`src/rtl/fractal_vga_pkg.sv`:
```
// fractal_vga_pkg: VGA 640x480@60 timing boundaries, frame buffer geometry and colour type
package fractal_vga_pkg;

    localparam int H_FP_START   = 640;
    localparam int H_SYNC_START = 656;
    localparam int H_SYNC_END   = 752;
    localparam int H_TOTAL      = 800;

    localparam int V_FP_START   = 480;
    localparam int V_SYNC_START = 490;
    localparam int V_SYNC_END   = 492;
    localparam int V_TOTAL      = 525;

    localparam int FB_DEPTH     = 307200;
    localparam int ADDR_W       = $clog2(FB_DEPTH);

    typedef struct packed {
        logic [3:0] r;
        logic [3:0] g;
        logic [3:0] b;
    } rgb_t;

endpackage

```
`src/rtl/fractal_fb_scanout_if.sv`:
```
// fractal_fb_scanout_if: frame buffer read port plus VGA display pins
interface fractal_fb_scanout_if;
    import fractal_vga_pkg::*;

    logic              display;
    logic [7:0]        rd_data;
    logic [ADDR_W-1:0] addr_r;
    logic              rd_en;
    logic              hsync;
    logic              vsync;
    logic [3:0]        red;
    logic [3:0]        green;
    logic [3:0]        blue;
    logic              frame_start;

    modport master (
        input  display, rd_data,
        output addr_r, rd_en, hsync, vsync, red, green, blue, frame_start
    );

    modport slave (
        output display, rd_data,
        input  addr_r, rd_en, hsync, vsync, red, green, blue, frame_start
    );

endinterface

```
`src/rtl/fb_palette.sv`:
```
// fb_palette: registered divergence-count to 12-bit colour map; FRACTAL_FB_GRAY_EN selects grayscale
module fb_palette
    import fractal_vga_pkg::*;
(
    input  logic       clk,
    input  logic       rst,
    input  logic       en,
    input  logic       blank,
    input  logic [7:0] k,
    output rgb_t       rgb
);
    rgb_t c;

    // count bits 5:2 carry the visible gradient; bits 7:6 wrap and are dropped
    always_comb begin
`ifdef FRACTAL_FB_GRAY_EN
        c = {k[5:2], k[5:2], k[5:2]};
`else
        c = {k[5:2], k[3:0], ~k[5:2]};
`endif
    end

    // zero count means the point never escaped: always black, as is blanking
    always_ff @(posedge clk) begin
        if (rst)
            rgb <= '0;
        else if (en)
            rgb <= (blank || k == 8'd0) ? '0 : c;
    end

endmodule

```
`src/rtl/fractal_fb_scanout.sv`:
```
// fractal_fb_scanout: 640x480@60 VGA scan-out of the fractal frame buffer (palette: FRACTAL_FB_GRAY_EN)
module fractal_fb_scanout
    import fractal_vga_pkg::*;
#(
    parameter int H_VISIBLE  = 640,
    parameter int V_VISIBLE  = 480,
    parameter int RD_LATENCY = 1
) (
    input logic                  Clk_100M,
    input logic                  reset,
    fractal_fb_scanout_if.master bus
);
    if (RD_LATENCY != 1) begin : g_rd_latency_check
        $error("fractal_fb_scanout: only RD_LATENCY=1 is supported");
    end

    localparam logic [9:0] HFP = 10'(H_VISIBLE);
    localparam logic [9:0] HSS = 10'(H_VISIBLE + H_SYNC_START - H_FP_START);
    localparam logic [9:0] HSE = 10'(H_VISIBLE + H_SYNC_END - H_FP_START);
    localparam logic [9:0] HL  = 10'(H_VISIBLE + H_TOTAL - H_FP_START - 1);
    localparam logic [9:0] VFP = 10'(V_VISIBLE);
    localparam logic [9:0] VSS = 10'(V_VISIBLE + V_SYNC_START - V_FP_START);
    localparam logic [9:0] VSE = 10'(V_VISIBLE + V_SYNC_END - V_FP_START);
    localparam logic [9:0] VL  = 10'(V_VISIBLE + V_TOTAL - V_FP_START - 1);

    logic [1:0]        ph;
    logic [9:0]        h;
    logic [9:0]        v;
    logic              show;
    logic              vis;
    logic              h_last;
    logic              v_last;
    logic              in_hs;
    logic              in_vs;
    logic              first_px;
    logic [ADDR_W-1:0] addr_n;
    logic [ADDR_W-1:0] addr_q;
    logic              rd_q;
    logic              hs_q;
    logic              vs_q;
    rgb_t              rgb;

    // raster decode; row*640 built from shifts, 640 = 512 + 128
    always_comb begin
        vis      = (h < HFP) && (v < VFP);
        h_last   = h == HL;
        v_last   = v == VL;
        in_hs    = (h >= HSS) && (h < HSE);
        in_vs    = (v >= VSS) && (v < VSE);
        first_px = (ph == 2'd0) && (h == '0) && (v == '0);
        addr_n   = (ADDR_W'(v) << 9) + (ADDR_W'(v) << 7) + ADDR_W'(h);
    end

    // pixel phase and raster position, stepping once per 4 clocks
    always_ff @(posedge Clk_100M) begin
        if (reset) begin
            ph <= '0;
            h  <= '0;
            v  <= '0;
        end else begin
            ph <= ph + 2'd1;
            if (ph == 2'd3) begin
                h <= h_last ? '0 : h + 10'd1;
                if (h_last)
                    v <= v_last ? '0 : v + 10'd1;
            end
        end
    end

    // one RAM read per visible pixel, issued from ph0; address holds through blanking
    always_ff @(posedge Clk_100M) begin
        if (reset) begin
            addr_q <= '0;
            rd_q   <= 1'b0;
        end else begin
            rd_q <= (ph == 2'd0) && vis;
            if ((ph == 2'd0) && vis)
                addr_q <= addr_n;
        end
    end

    // frame-complete flag is captured only at the top-left pixel so a frame is never torn
    always_ff @(posedge Clk_100M) begin
        if (reset)
            show <= 1'b0;
        else if (first_px)
            show <= bus.display;
    end

    // syncs registered on the same ph2 edge as colour to stay pixel-aligned
    always_ff @(posedge Clk_100M) begin
        if (reset) begin
            hs_q <= 1'b1;
            vs_q <= 1'b1;
        end else if (ph == 2'd2) begin
            hs_q <= !in_hs;
            vs_q <= !in_vs;
        end
    end

    fb_palette u_palette (
        .clk   (Clk_100M),
        .rst   (reset),
        .en    (ph == 2'd2),
        .blank (!(show && vis)),
        .k     (bus.rd_data),
        .rgb   (rgb)
    );

    assign bus.addr_r      = addr_q;
    assign bus.rd_en       = rd_q;
    assign bus.hsync       = hs_q;
    assign bus.vsync       = vs_q;
    assign bus.red         = rgb.r;
    assign bus.green       = rgb.g;
    assign bus.blue        = rgb.b;
    assign bus.frame_start = first_px && !reset;

endmodule
```
`src/flat_wrapper.sv`:
```
// flat-port wrapper written by rule: the top's interface ports become plain ports
module fractal_fb_scanout_flat import fractal_vga_pkg::*;
#(
    parameter int H_VISIBLE  = 640,
    parameter int V_VISIBLE  = 480,
    parameter int RD_LATENCY = 1
)
  (Clk_100M, reset, bus_display, bus_rd_data, bus_addr_r, bus_rd_en, bus_hsync, bus_vsync, bus_red, bus_green, bus_blue, bus_frame_start);
  fractal_fb_scanout_if bus_i ();
  input logic Clk_100M;
  input logic reset;
  input wire logic [$bits(bus_i.display)-1:0] bus_display;
  input wire logic [$bits(bus_i.rd_data)-1:0] bus_rd_data;
  output wire logic [$bits(bus_i.addr_r)-1:0] bus_addr_r;
  output wire logic [$bits(bus_i.rd_en)-1:0] bus_rd_en;
  output wire logic [$bits(bus_i.hsync)-1:0] bus_hsync;
  output wire logic [$bits(bus_i.vsync)-1:0] bus_vsync;
  output wire logic [$bits(bus_i.red)-1:0] bus_red;
  output wire logic [$bits(bus_i.green)-1:0] bus_green;
  output wire logic [$bits(bus_i.blue)-1:0] bus_blue;
  output wire logic [$bits(bus_i.frame_start)-1:0] bus_frame_start;
  assign bus_i.display = bus_display;
  assign bus_i.rd_data = bus_rd_data;
  assign bus_addr_r = bus_i.addr_r;
  assign bus_rd_en = bus_i.rd_en;
  assign bus_hsync = bus_i.hsync;
  assign bus_vsync = bus_i.vsync;
  assign bus_red = bus_i.red;
  assign bus_green = bus_i.green;
  assign bus_blue = bus_i.blue;
  assign bus_frame_start = bus_i.frame_start;
  fractal_fb_scanout #(.H_VISIBLE(H_VISIBLE), .V_VISIBLE(V_VISIBLE), .RD_LATENCY(RD_LATENCY)) u_core (.Clk_100M(Clk_100M), .reset(reset), .bus(bus_i));
endmodule
```
`config.mk`:
```
export PLATFORM = ihp-sg13g2
export DESIGN_NAME = fractal_fb_scanout_flat
export DESIGN_NICKNAME = d
export VERILOG_FILES = /design/src/rtl/fractal_vga_pkg.sv /design/src/rtl/fractal_fb_scanout_if.sv /design/src/rtl/fb_palette.sv /design/src/rtl/fractal_fb_scanout.sv /design/src/flat_wrapper.sv
export SDC_FILE = /design/constraint.sdc
export NUM_CORES = 1
export LEC_CHECK = 0
export BUFFER_PORTS_ARGS = -buffer_cell sg13g2_buf_4
export CORE_MARGIN = 18
export CORE_UTILIZATION = 30
export DETAILED_ROUTE_END_ITERATION = 10
export GPL_TIMING_DRIVEN = 0
export PLACE_DENSITY_LB_ADDON = 0.08
export SETUP_SLACK_MARGIN = 0.5
export SYNTH_ARGS = -nofsm -noshare
export SYNTH_HDL_FRONTEND = slang
export SYNTH_SLANG_ARGS = --single-unit
```
`constraint.sdc`:
```
create_clock -name Clk_100M -period 1.3 [get_ports Clk_100M]
set_input_delay 0.13 -clock Clk_100M [delete_from_list [all_inputs] [get_ports Clk_100M]]
set_output_delay 0.13 -clock Clk_100M [all_outputs]
set_load 0.03 [all_outputs]
```
==> results.md, run 1 <==
- The mean area per synthesized cell is 14.47 sq um.
- The endpoint kind of the worst setup timing path is an output pin.
- Measured in cells, the most critical reg-to-reg path has a length of 11.
- The fill cell instance count of the final layout is 1345.
- Global routing used 7.115% of the available tracks.
- The checks that failed: setup timing.
- Along the worst path, the maximum fanout reaches 8.
- The area of the die is 34860 sq um.
- The number of nets at the end of the flow is between 700 and 800.
- Entering global routing, the biggest net connects 9 pins.
- Across the routed clock network, the largest skew measured is 0.009057 ns.
- The TritonCTS sink count is 55.
- The total congestion overflow after global routing is 0.
- The clock transition at the register clock pins on the worst setup and hold paths after CTS is 0.04 ns.
- The max-fanout violation count came to 0.
- The worst hold path begins at bus_display.
- In this run the cell area of the synthesized design comes to 6815 sq um.
- The final period demand of the worst path is around 1.5 ns.
- Headroom to the max-slew limit came out at 87.85%.
- The worst setup slack before clock tree synthesis is -0.6980 ns.
- The flow ran to the end, but the final reports show violations.
- The number of diodes is 0.
- The worst min-delay path endpoint is u_core.show$_SDFFE_PP0P_.
- The highest attainable clock frequency is 667.3 MHz.
- By startpoint and endpoint, the worst setup path is classified as flip-flop to output pin.
- Leaving out fill and tap cells, the most frequent cells in the layout are sg13g2_buf_1 (71), sg13g2_buf_4 (57), sg13g2_tiehi (55).
- The fraction of final layout cells sized beyond drive strength 1 is 31.18%.
- The initial cell density of the core is roughly 31%.
- For this design the static power due to leakage is 816.7 nW.
- At the end of routability-driven placement, the weighted congestion stood at 0.5261.
- In the synthesized netlist the dominant register cell turns out to be sg13g2_dfrbpq_1.
- For this run, the number of Yosys warnings is 1.
- The number of standard cells in the final layout excluding fillers is between 600 and 700.
- In this run the critical register-to-register path is launched from u_core.v[4]$_SDFFE_PP0P_.
- TritonCTS built the clock tree.
- The synthesized instance count is 471.
- The number of nets with antenna violations after detailed routing is 0.
- In this run the critical register-to-register path is captured at u_core.bus.addr_r[17]$_SDFFE_PP0P_.
- The number of instances on the worst hold path is 3.
- The cell with the biggest individual delay on the critical path is sg13g2_dfrbpq_2.
- Row generation in the floorplan step produced 39 rows.
- The first global-routing pass estimated about 28000 um of wire.
- Dividing the detail-routed wire length by the instance count gives 26.30 um.
- The placed wire-length estimate is around 13000 um.
- No sink is reached through more buffers than the 2 on the longest clock path.
- The sum of negative setup slack is -2.327 ns.
- The number of different library cells used by synthesis comes to 37.
- The clock tree root driver cell is sg13g2_buf_8.
- The core region is 22150 sq um.
- The later-pin clock latency in the skew report is 0.18 ns.
- The flip-flop and latch count after synthesis is 55.
- The total iterations of the first detailed-routing run is 4.
- After detailed routing, the number of remaining DRC violations is 0.
- The library cell appearing most often on the critical path is sg13g2_buf_8.
- The total count of max-transition violations in the final report was 0.
- The cell count after placement is 602.
- Tap insertion was completed with 0 tapcells.
- The number of buffer cells added on primary ports is 45.
- The peak per-stage delay on the critical path is about 0.19 ns.
- In the final layout, the multi-input gates occupy 3772 sq um.
- The reg-to-reg setup timing slack is -0.18 ns.
- The number of antenna violations at the first check in global routing came to 0.
- The DRC violation total after the first TritonRoute iteration is 181.
- The number of global-route vias before repair is 3921.
- The signal on the critical path passes through buf_8 -> buf_16 -> buf_16 -> buf_8 -> nor4_2 -> and2_1 -> nand4_1 -> buf_2 -> nor3_2 -> buf_8.
- The number of max-cap violations is 0.
- The flip-flop and latch area is 2702 sq um.
- Dividing the detail-routed via count by the number of cells gives 5.773.
- The fraction of the cycle the final worst path needs is 115.3%.
- At the worst endpoint, the required time is around 1.2 ns.
- The final hold slack is 0.1226 ns.
- Wires add up to 18310 um.
- The H-tree was split into 3 levels.
- The area growth from synthesis to layout is 52.66%.
- STA puts the critical path data arrival time at 1.37 ns.
- Setup repair after global routing could not meet its margin everywhere.
- The count of vias placed by the detailed router is 4018.
- Across the VDD grid, the largest voltage drop is 25.68 mV.
- The number of buffers added by the clock tree synthesis step is 9.
- For the pin with the worst max-slew slack, the measured transition is between 0.3 and 0.4 ns.
- The overall die width is 186.7 um.
- The total count of hold-check failures in the final report was 0.
- The most common library cell in the layout ignoring fill and taps is sg13g2_buf_1.
- The minimum setup slack in the final design is -0.1986 ns.
- The total I/O pin count is between 40 and 50.
- Overall power consumption after layout is estimated at 3.742 mW.
- The die height is 186.7 um.
- The min-delay analysis places its worst path in the category primary input to flip-flop.
- The kind of start point of the critical path is a flip-flop.
- The ratio of total power to cell area is roughly 360 nW/um^2.
- After synthesis, flip-flops and latches occupy 39.54% of the total area.
- Setup violations remaining at the end of the flow were counted as 40.
cells in the mapped netlist, drive strengths merged (10+ instances only):
cell | instances | share of area, %
nor2 | 65 | 7.1
dfrbpq | 55 | 40
nand2 | 49 | 5.3
buf | 45 | 7.7
o21ai | 35 | 4.7
a21oi | 30 | 4.0
xnor2 | 26 | 5.5
nand3 | 22 | 2.9
a22oi | 17 | 2.7
inv | 17 | 1.4
nor3 | 16 | 2.2
xor2 | 13 | 2.8
a21o | 12 | 2.2
nor4 | 10 | 1.9
registers in the layout, indices dropped and copies added (netlist names), 2 cells and up:
register,cells
u_core.bus.addr_r,19
u_core.h,10
u_core.ph,2
u_core.u_palette.rgb,10
u_core.v,10
layer usage:
metal,vias to the layer above,global-route usage (%),wire length [um]
Metal1,2047,-,-
Metal2,1827,17.73,9351
Metal3,144,11.32,8113
Metal4,0,0.1030,840
Metal5,-,0,0
power breakdown:
group | total, mW | switching [mW] | internal (mW)
clock | 1.01 | 0.464 | 0.548
combinational | 0.416 | 0.186 | 0.230
sequential | 2.31 | 0.00852 | 2.30
worst max-delay path, delay by kind of cell (launching register included):
| family | cells | cell delay [ns] |
|---|---|---|
| buffers and inverters | 6 | 0.54 |
| AND/OR/NAND/NOR | 4 | 0.45 |
| flip-flops | 1 | 0.19 |
per-stage QoR:
stage	cell area, sq um	utilization, %
finish	10400	46.97
global route	10400	46.97
CTS	10040	45.33
detailed placement	8373	37.81
global placement	8141	36.76
floorplan	7488	-
timing repair:
action                     in CTS  in global routing
gates resized for setup       135                 30
hold buffers                    0                  0
hold endpoints to repair        0                  0
cloned                          0                  0
setup endpoints to repair      56                 56
pin swaps                      49                 33
setup buffers                  62                 18
worst max-delay path by stage:
stage | startpoint | end | slack (ns) | cells after the start
6_report | u_core.v[5]$_SDFFE_PP0P_ | bus_frame_start | -0.20 | 10
5_1_grt | u_core.v[4]$_SDFFE_PP0P_ | bus_frame_start | -0.29 | 10
4_1_cts | u_core.v[4]$_SDFFE_PP0P_ | bus_frame_start | -0.19 | 10
3_5_place_dp | u_core.h[8]$_SDFFE_PP0P_ | u_core.bus.addr_r[1]$_SDFFE_PP0P_ | -0.70 | 9
3_3_place_gp | u_core.h[7]$_SDFFE_PP0P_ | u_core.bus.addr_r[16]$_SDFFE_PP0P_ | -0.30 | 8
2_1_floorplan | u_core.ph[1]$_SDFF_PP0_ | u_core.v[6]$_SDFFE_PP0P_ | 0.02 | 8
final cells by class:
| cell class | instances | share of cell area, % |
|---|---|---|
| inverter | 17 | 0.9069 |
| clock buffer | 13 | 2.319 |
| timing repair buffer | 157 | 22.34 |
| multi-input combinational | 353 | 36.26 |
| clock inverter | 1 | 0.05232 |
| sequential | 55 | 25.97 |
| tie | 55 | 3.837 |
| buffer | 45 | 8.319 |
logic make-up after synthesis:
kind of cell,after synthesis,synth area share (%)
AO/OA/AOI/OAI,100,14.87
XOR/XNOR,39,8.307
AND/OR/NAND/NOR,211,27.35
multiplexers,3,0.7988
flip-flops,55,39.54
other,1,0.1065
buffers and inverters,62,9.026
No activity file was read; power rests on OpenSTA's default activity.
==> inputs of run 2 (changes only) <==
--- a/config.mk
+++ b/config.mk
@@ -8,6 +8,7 @@
 export BUFFER_PORTS_ARGS = -buffer_cell sg13g2_buf_4
 export CORE_MARGIN = 18
 export CORE_UTILIZATION = 30
+export CTS_BUF_LIST = sg13g2_buf_8
 export DETAILED_ROUTE_END_ITERATION = 10
 export GPL_TIMING_DRIVEN = 0
 export PLACE_DENSITY_LB_ADDON = 0.08
==> run 2 against run 1 <==
The flow still finishes with violations (setup timing). Highest routed layer unchanged. Sequential power barely moved. Clock skew fell by 0.0027 ns. Total power fell by 0.88%. Non-clock buffer count did not move.
==> results.md, run 2 (synthesis results as in run 1) <==
- The total buffers and inverters traversed by the critical path is 6 (unchanged).
- The fraction of the cycle the final worst path needs is 115.3% (about the same).
- The largest individual stage delay along the critical path comes from the cell sg13g2_dfrbpq_2.
- The cell count after placement came to 602 (unchanged).
- The largest vdd supply drop is 26.03 mV (+1.4%).
- The overall global routing resource usage is 7.112% (about the same).
- The number of buffer cells added on primary ports is 45 (unchanged).
- The first-pass GRT wire length is 27580 um (about the same).
- STA classifies the critical path endpoint as an output pin.
- The max-fanout violation count is 0 (unchanged).
- The critical path goes through buf_8 -> buf_16 -> buf_16 -> buf_16 -> nor4_2 -> and2_1 -> nand4_1 -> buf_2 -> nor3_2 -> buf_8.
- The number of standard cells in the final layout excluding fillers was 696 (unchanged).
- The number of buffers added by the clock tree synthesis step is 9 (unchanged).
- The highest attainable clock frequency came to 667.2 MHz (about the same).
- The TritonCTS sink count was 55 (unchanged).
- The average routed wire per standard cell came to 26.28 um (about the same).
- The minimum setup slack in the final design is -0.1989 ns (-0.0002680 ns).
- The site row count is 39 (unchanged).
- The worst min-delay path category is primary input to flip-flop.
- TritonCTS built the clock tree.
- The die height is 186.7 um (unchanged).
- Setup repair after global routing could not meet its margin everywhere.
- The peak per-stage delay on the critical path was 0.19 ns (about the same).
- The core area came to 22150 sq um (unchanged).
- The cell area after placement is 8373 sq um (unchanged).
- The number of max-cap violations is 0 (unchanged).
- The placed wire-length estimate was 13010 um (unchanged).
- The total detailed-routing wirelength came to 18290 um (about the same).
- The fraction of the core area covered by cells at the end of the flow is 46.94% (about the same).
- The Metal4 track demand over resource is 0.1802% (+0.077 points).
- The total I/O pin count is 46 (unchanged).
- The final reports fail on setup timing.
- The total count of hold-check failures in the final report is 0 (unchanged).
- The number of antenna violations at the first check in global routing is 0 (unchanged).
- The pin count of the biggest net entering global routing is 9 (unchanged).
- The flip-flop count of the largest register after layout came to 19 (unchanged).
- The Metal2 demand-to-capacity share in global routing came to 17.66% (-0.064 points).
- The area overhead of the layout relative to synthesis is 52.56% (about the same).
- The initial cell density of the core is 30.77% (unchanged).
- The area of the die was 34860 sq um (unchanged).
- The total iterations of the first detailed-routing run is 4 (unchanged).
- The total congestion overflow after global routing is 0 (unchanged).
- The gate family responsible for the most delay along the worst path is buffers and inverters.
- The number of tap instances came to 0 (unchanged).
- The final period demand of the worst path is 1.499 ns (+0.0002680 ns).
- The H-tree depth is 3 (unchanged).
- The number of nets with antenna violations after detailed routing was 0 (unchanged).
- In this design, the critical path's most frequently occurring cell is sg13g2_buf_16.
- The ratio of total power to cell area was 356.8 nW/um^2 (-0.81%).
- The worst max-slew margin expressed relative to the limit was 88.43% (+0.58 points).
- The clock tree buffer depth is 2 (unchanged).
- The number of diodes is 0 (unchanged).
- The final weighted congestion of routability-driven global placement came to 0.5261 (unchanged).
- The count of vias placed by the detailed router is 4018 (unchanged).
- The number of global-route vias before repair is 3929 (+0.20%).
- The overall die width is 186.7 um (unchanged).
- The number of nets at the end of the flow came to 704 (unchanged).
- The clock transition at the register clock pins on the worst setup and hold paths after CTS is 0.04 ns (about the same).
- The slew of the pin with the lowest slew margin is 0.2900 ns (-0.01465 ns).
- The final cell area excluding filler cells was 10400 sq um (about the same).
- The run finished, with violations left.
- The DRC violation total after the first TritonRoute iteration is 151 (-17%).
- The data arrival time of the critical path is 1.37 ns (about the same).
- The later-pin clock latency in the skew report is 0.18 ns (about the same).
- In the layout the commonest cells are sg13g2_buf_1 (67), sg13g2_buf_4 (57), sg13g2_tiehi (55).
- The layer flagged by global routing as most heavily used is Metal2.
- The required time at the worst-slack endpoint was 1.17 ns (about the same).
- The vias per cell came to 5.773 (unchanged).
- The fraction of final layout cells sized beyond drive strength 1 was 31.18% (unchanged).
- The kind of start point of the critical path is a flip-flop.
- The worst setup path category is flip-flop to output pin.
- The maximum net fanout on the critical path is 2 (-6).
- The routing usage on Metal3 came to 11.30% (-0.020 points).
- The clock tree root driver cell is sg13g2_buf_8.
- The leakage power is 816.5 nW (about the same).
- The count of unresolved DRC violations after routing is 0 (unchanged).
- The count of hold-fix buffers inserted at cts is 0 (unchanged).
- The final hold slack is 0.1262 ns (+0.003635 ns).
- The most common library cell in the layout ignoring fill and taps is sg13g2_buf_1.
- The total count of max-transition violations in the final report is 0 (unchanged).
- The final clock skew was 0.006320 ns (-0.002737 ns).
- The total of endpoints with negative setup slack in the final report came to 41 (+2.5%).
[run 2: cell types whose count changed in the layout (fill, tap and decap cells not counted)]
cell / previous run / this run
sg13g2_inv_1: 17 / 21
sg13g2_buf_1: 71 / 67
[run 2: final timing paths]
check                                     startpoint                            endpoint  slack [ns]  cells past startpoint
setup / recovery            u_core.v[4]$_SDFFE_PP0P_                     bus_frame_start       -0.20                     10
hold / removal                           bus_display            u_core.show$_SDFFE_PP0P_        0.13                      3
setup reg to reg            u_core.v[4]$_SDFFE_PP0P_  u_core.bus.addr_r[17]$_SDFFE_PP0P_       -0.17                     11
hold reg to reg   u_core.bus.addr_r[12]$_SDFFE_PP0P_  u_core.bus.addr_r[12]$_SDFFE_PP0P_        0.30                      2
[run 2: timing repair]
item,in CTS,in global routing
resized for setup,134,30
pin swaps,49,33
endpoints found under the setup margin,56,56
endpoints found under the hold margin,0,0
setup buffers,62,18
[run 2: worst reg2reg max path: cells and delay by family (launching register included)]
family | cells | stage delay, ns
flops | 1 | 0.19
simple gates | 2 | 0.28
compound gates | 3 | 0.45
buf+inv | 6 | 0.44
[run 2: cell type report]
class / instances / area (sq um)
Sequential cell: 55 / 2702
Tie cell: 55 / 399.2
Timing Repair Buffer: 157 / 2324
Multi-Input combinational cell: 353 / 3772
Clock buffer: 9 / 212.3
Clock inverter: 5 / 27.22
Fill cell: 1348 / 11750
Inverter: 17 / 94.35
Buffer: 45 / 865.5
[run 2: metrics by stage]
step	total power, mW	setup TNS, ns	worst slack (ns)
floorplan	2.473	0	0.01989
global placement	2.560	-4.891	-0.2958
detailed placement	2.576	-15.80	-0.6980
CTS	3.736	-2.261	-0.1852
global route	3.855	-6.957	-0.2884
finish	3.709	-2.330	-0.1989
[run 2: routing by layer]
layer,up-vias,routed length [um]
Metal1,2042,-
Metal2,1829,9215
Metal3,147,8136
Metal4,0,937
Metal5,-,0
[run 2: where the power goes]
part | internal [mW] | switching [mW] | total (mW)
sequential | 2.31 | 0.00860 | 2.31
clock | 0.523 | 0.456 | 0.979
combinational | 0.230 | 0.186 | 0.416
==> inputs of run 3 (changes only) <==
--- a/config.mk
+++ b/config.mk
@@ -12,6 +12,7 @@
 export DETAILED_ROUTE_END_ITERATION = 10
 export GPL_TIMING_DRIVEN = 0
 export PLACE_DENSITY_LB_ADDON = 0.08
+export RECOVER_POWER = 100
 export SETUP_SLACK_MARGIN = 0.5
 export SYNTH_ARGS = -nofsm -noshare
 export SYNTH_HDL_FRONTEND = slang
==> run 3 against run 2 <==
Largest power group unchanged. The run still ends with setup timing unresolved. Flip-flop and latch count unchanged. Highest routed layer is now Metal5. Register-to-register slack about the same. Design area down 2.9%.
==> results.md, run 3 (synthesis results as in run 1) <==
- The flow ran to the end, but the final reports show violations.
- The final reports fail on setup timing.
- The overall global routing resource usage is 7.112% (unchanged).
- In the layout the commonest cells are sg13g2_buf_1 (105), sg13g2_tiehi (55), sg13g2_dfrbpq_1 (52).
- TritonCTS built the clock tree.
- The placed wire-length estimate is 13010 um (unchanged).
- The count of hold-fix buffers inserted at cts is 0 (unchanged).
- The library cell appearing most often on the critical path is sg13g2_buf_16.
- Clock tree synthesis selected as its root buffer the cell sg13g2_buf_8.
- The count of vias placed by the detailed router is 3999 (-0.47%).
- The worst max-slew margin expressed relative to the limit came to 87.04% (-1.4 points).
- The first-pass GRT wire length is 27580 um (unchanged).
- The minimum setup slack in the final design is -0.1996 ns (-0.0007550 ns).
- The routed length on Metal2 is 9206 um (about the same).
- The highest attainable clock frequency was 666.8 MHz (about the same).
- The maximum net fanout on the critical path came to 2 (unchanged).
- The cell internal power dissipation is 3.040 mW (-0.58%).
- The slew of the pin with the lowest slew margin came to 0.3250 ns (+0.03496 ns).
- The data arrival time of the critical path is 1.37 ns (about the same).
- On the critical path, the stage with the largest delay is an instance of sg13g2_dfrbpq_2.
- The cell count after placement is 602 (unchanged).
- The total of endpoints with negative setup slack in the final report is 42 (+2.4%).
- The reg-to-reg setup timing slack came to -0.16 ns (about the same).
- The peak per-stage delay on the critical path is 0.19 ns (about the same).
- The endpoint kind of the worst setup timing path is an output pin.
- The logic depth of the worst register-to-register path came to 11 (unchanged).
- The net switching fraction of the power is 17.59% (+0.061 points).
- The total count of max-transition violations in the final report is 0 (unchanged).
- The number of standard cells in the final layout excluding fillers is 696 (unchanged).
- The area of the die was 34860 sq um (unchanged).
- The initial cell density of the core came to 30.77% (unchanged).
- The number of buffers added by the clock tree synthesis step is 9 (unchanged).
- The number of diodes is 0 (unchanged).
- The most common library cell in the layout ignoring fill and taps is sg13g2_buf_1.
- The total power after layout is 3.690 mW (-0.51%).
- The final hold slack is 0.1271 ns (+0.0009060 ns).
- The overall die width is 186.7 um (unchanged).
- The number of instances on the worst hold path is 3 (unchanged).
- The flip-flop count of the largest register after layout is 19 (unchanged).
- The number of buffer cells added on primary ports is 45 (unchanged).
- Compared with the post-synthesis result, the final layout area differs by 48.11%.
- The fraction of final layout cells sized beyond drive strength 1 is 25.43% (-5.7 points).
- The Metal4 layer wire length in the routed design was 946 um (+0.96%).
- The kind of start point of the critical path is a flip-flop.
- The required time at the worst-slack endpoint is 1.17 ns (about the same).
- The die height is 186.7 um (unchanged).
- The total detailed-routing wirelength is 18310 um (+0.14%).
- The count of unresolved DRC violations after routing came to 0 (unchanged).
- The final clock skew is 0.005600 ns (-0.0007198 ns).
- The total congestion overflow after global routing was 0 (unchanged).
- The switching power of the nets is 0.6492 mW (-0.16%).
- The DRC violation total after the first TritonRoute iteration was 196 (+30%).
- The fraction of power consumed by the clock network is 26.6% (+0.2 points).
- The number of nets with antenna violations after detailed routing is 0 (unchanged).
- The sum of negative setup slack was -3.304 ns (-0.9738 ns).
- Setup repair after global routing could not meet its margin everywhere.
- The total count of hold-check failures in the final report is 0 (unchanged).
- The TritonCTS sink count is 55 (unchanged).
- The later-pin clock latency in the skew report was 0.18 ns (about the same).
- The max-fanout violation count was 0 (unchanged).
- The average routed wire per standard cell is 26.31 um (+0.14%).
- The clock tree buffer depth came to 2 (unchanged).
- The final weighted congestion of routability-driven global placement is 0.5261 (unchanged).
- Walking the worst path, the cells encountered are buf_8 -> buf_16 -> buf_16 -> buf_16 -> nor4_2 -> and2_1 -> nand4_1 -> buf_2 -> nor3_2 -> buf_8.
- The H-tree depth is 3 (unchanged).
- The total I/O pin count is 46 (unchanged).
- The fraction of the cycle the final worst path needs is 115.4% (about the same).
- The logic gate share of total power is 10.8% (-0.4 points).
- The worst min-delay path category is primary input to flip-flop.
- The worst setup path category is flip-flop to output pin.
- The largest vdd supply drop is 26.00 mV (-0.11%).
- The total iterations of the first detailed-routing run is 4 (unchanged).
- The number of max-cap violations is 0 (unchanged).
- The number of antenna violations at the first check in global routing is 0 (unchanged).
- The number of nets at the end of the flow is 704 (unchanged).
- The leakage power is 824.3 nW (+0.96%).
- The wire length on Metal3 is 8149 um (+0.16%).
- The number of global-route vias before repair is 3929 (unchanged).
- The vias per cell is 5.746 (-0.47%).
- The ratio of total power to cell area is 365.6 nW/um^2 (+2.5%).
- The final period demand of the worst path came to 1.500 ns (+0.0007550 ns).
- The core area is 22150 sq um (unchanged).
- The number of tap instances was 0 (unchanged).
- The clock transition at the register clock pins on the worst setup and hold paths after CTS is 0.04 ns (about the same).
- The portion of total power attributed to sequential cells was 62.6% (+0.2 points).
- The site row count came to 39 (unchanged).
- The pin count of the biggest net entering global routing is 9 (unchanged).
==> run 3: layer usage <==
metal	vias up	part of all wire, %	global-route usage (%)
Metal4	2	5.2	0.1802
Metal1	2042	-	-
Metal3	155	44	11.30
Metal2	1800	50	17.66
Metal5	-	0.060	0
==> run 3: power by group through the flow <==
stage	Clock (mW)	Combinational [mW]	Sequential (mW)
final	0.980	0.399	2.31
after global routing	1.10	0.427	2.31
after CTS	1.03	0.397	2.31
after detailed placement	0	0.239	2.34
after global placement	0	0.223	2.34
after floorplan	0	0.126	2.35
==> run 3: worst paths after layout <==
path,start,endpoint
worst max-delay path,u_core.v[4]$_SDFFE_PP0P_,bus_frame_start
worst min-delay path,bus_display,u_core.show$_SDFFE_PP0P_
worst max register to register,u_core.v[4]$_SDFFE_PP0P_,u_core.bus.addr_r[17]$_SDFFE_PP0P_
worst min register to register,u_core.bus.addr_r[10]$_SDFFE_PP0P_,u_core.bus.addr_r[10]$_SDFFE_PP0P_
==> run 3: critical path, delay by kind of cell (launching register included) <==
kind	cells	cell delay (ns)
buf+inv	6	0.52
flops	1	0.19
simple gates	4	0.47
==> run 3: what timing repair did <==
item / CTS / global route
hold endpoints to repair: 0 / 0
pin swaps: 49 / 33
setup buffers: 62 / 18
setup endpoints to repair: 56 / 56
resized for setup: 134 / 30
==> run 3: stage by stage <==
| stage | setup WS [ns] | utilization (%) | instance area (sq um) |
|---|---|---|---|
| detailed placement | -0.6980 | 37.81 | 8373 |
| floorplan | 0.01989 | - | 7488 |
| global route | -0.2884 | 45.57 | 10090 |
| global placement | -0.2958 | 36.76 | 8141 |
| CTS | -0.1852 | 45.29 | 10030 |
| finish | -0.1996 | 45.57 | 10090 |
==> run 3: final cells by class <==
type                            instances  area, sq um
Sequential cell                        55         2700
Fill cell                            1374        12050
Clock inverter                          5        27.22
Buffer                                 45        827.4
Timing Repair Buffer                  157         2067
Inverter                               17        94.35
Tie cell                               55        399.2
Multi-Input combinational cell        353         3767
Clock buffer                            9        212.3
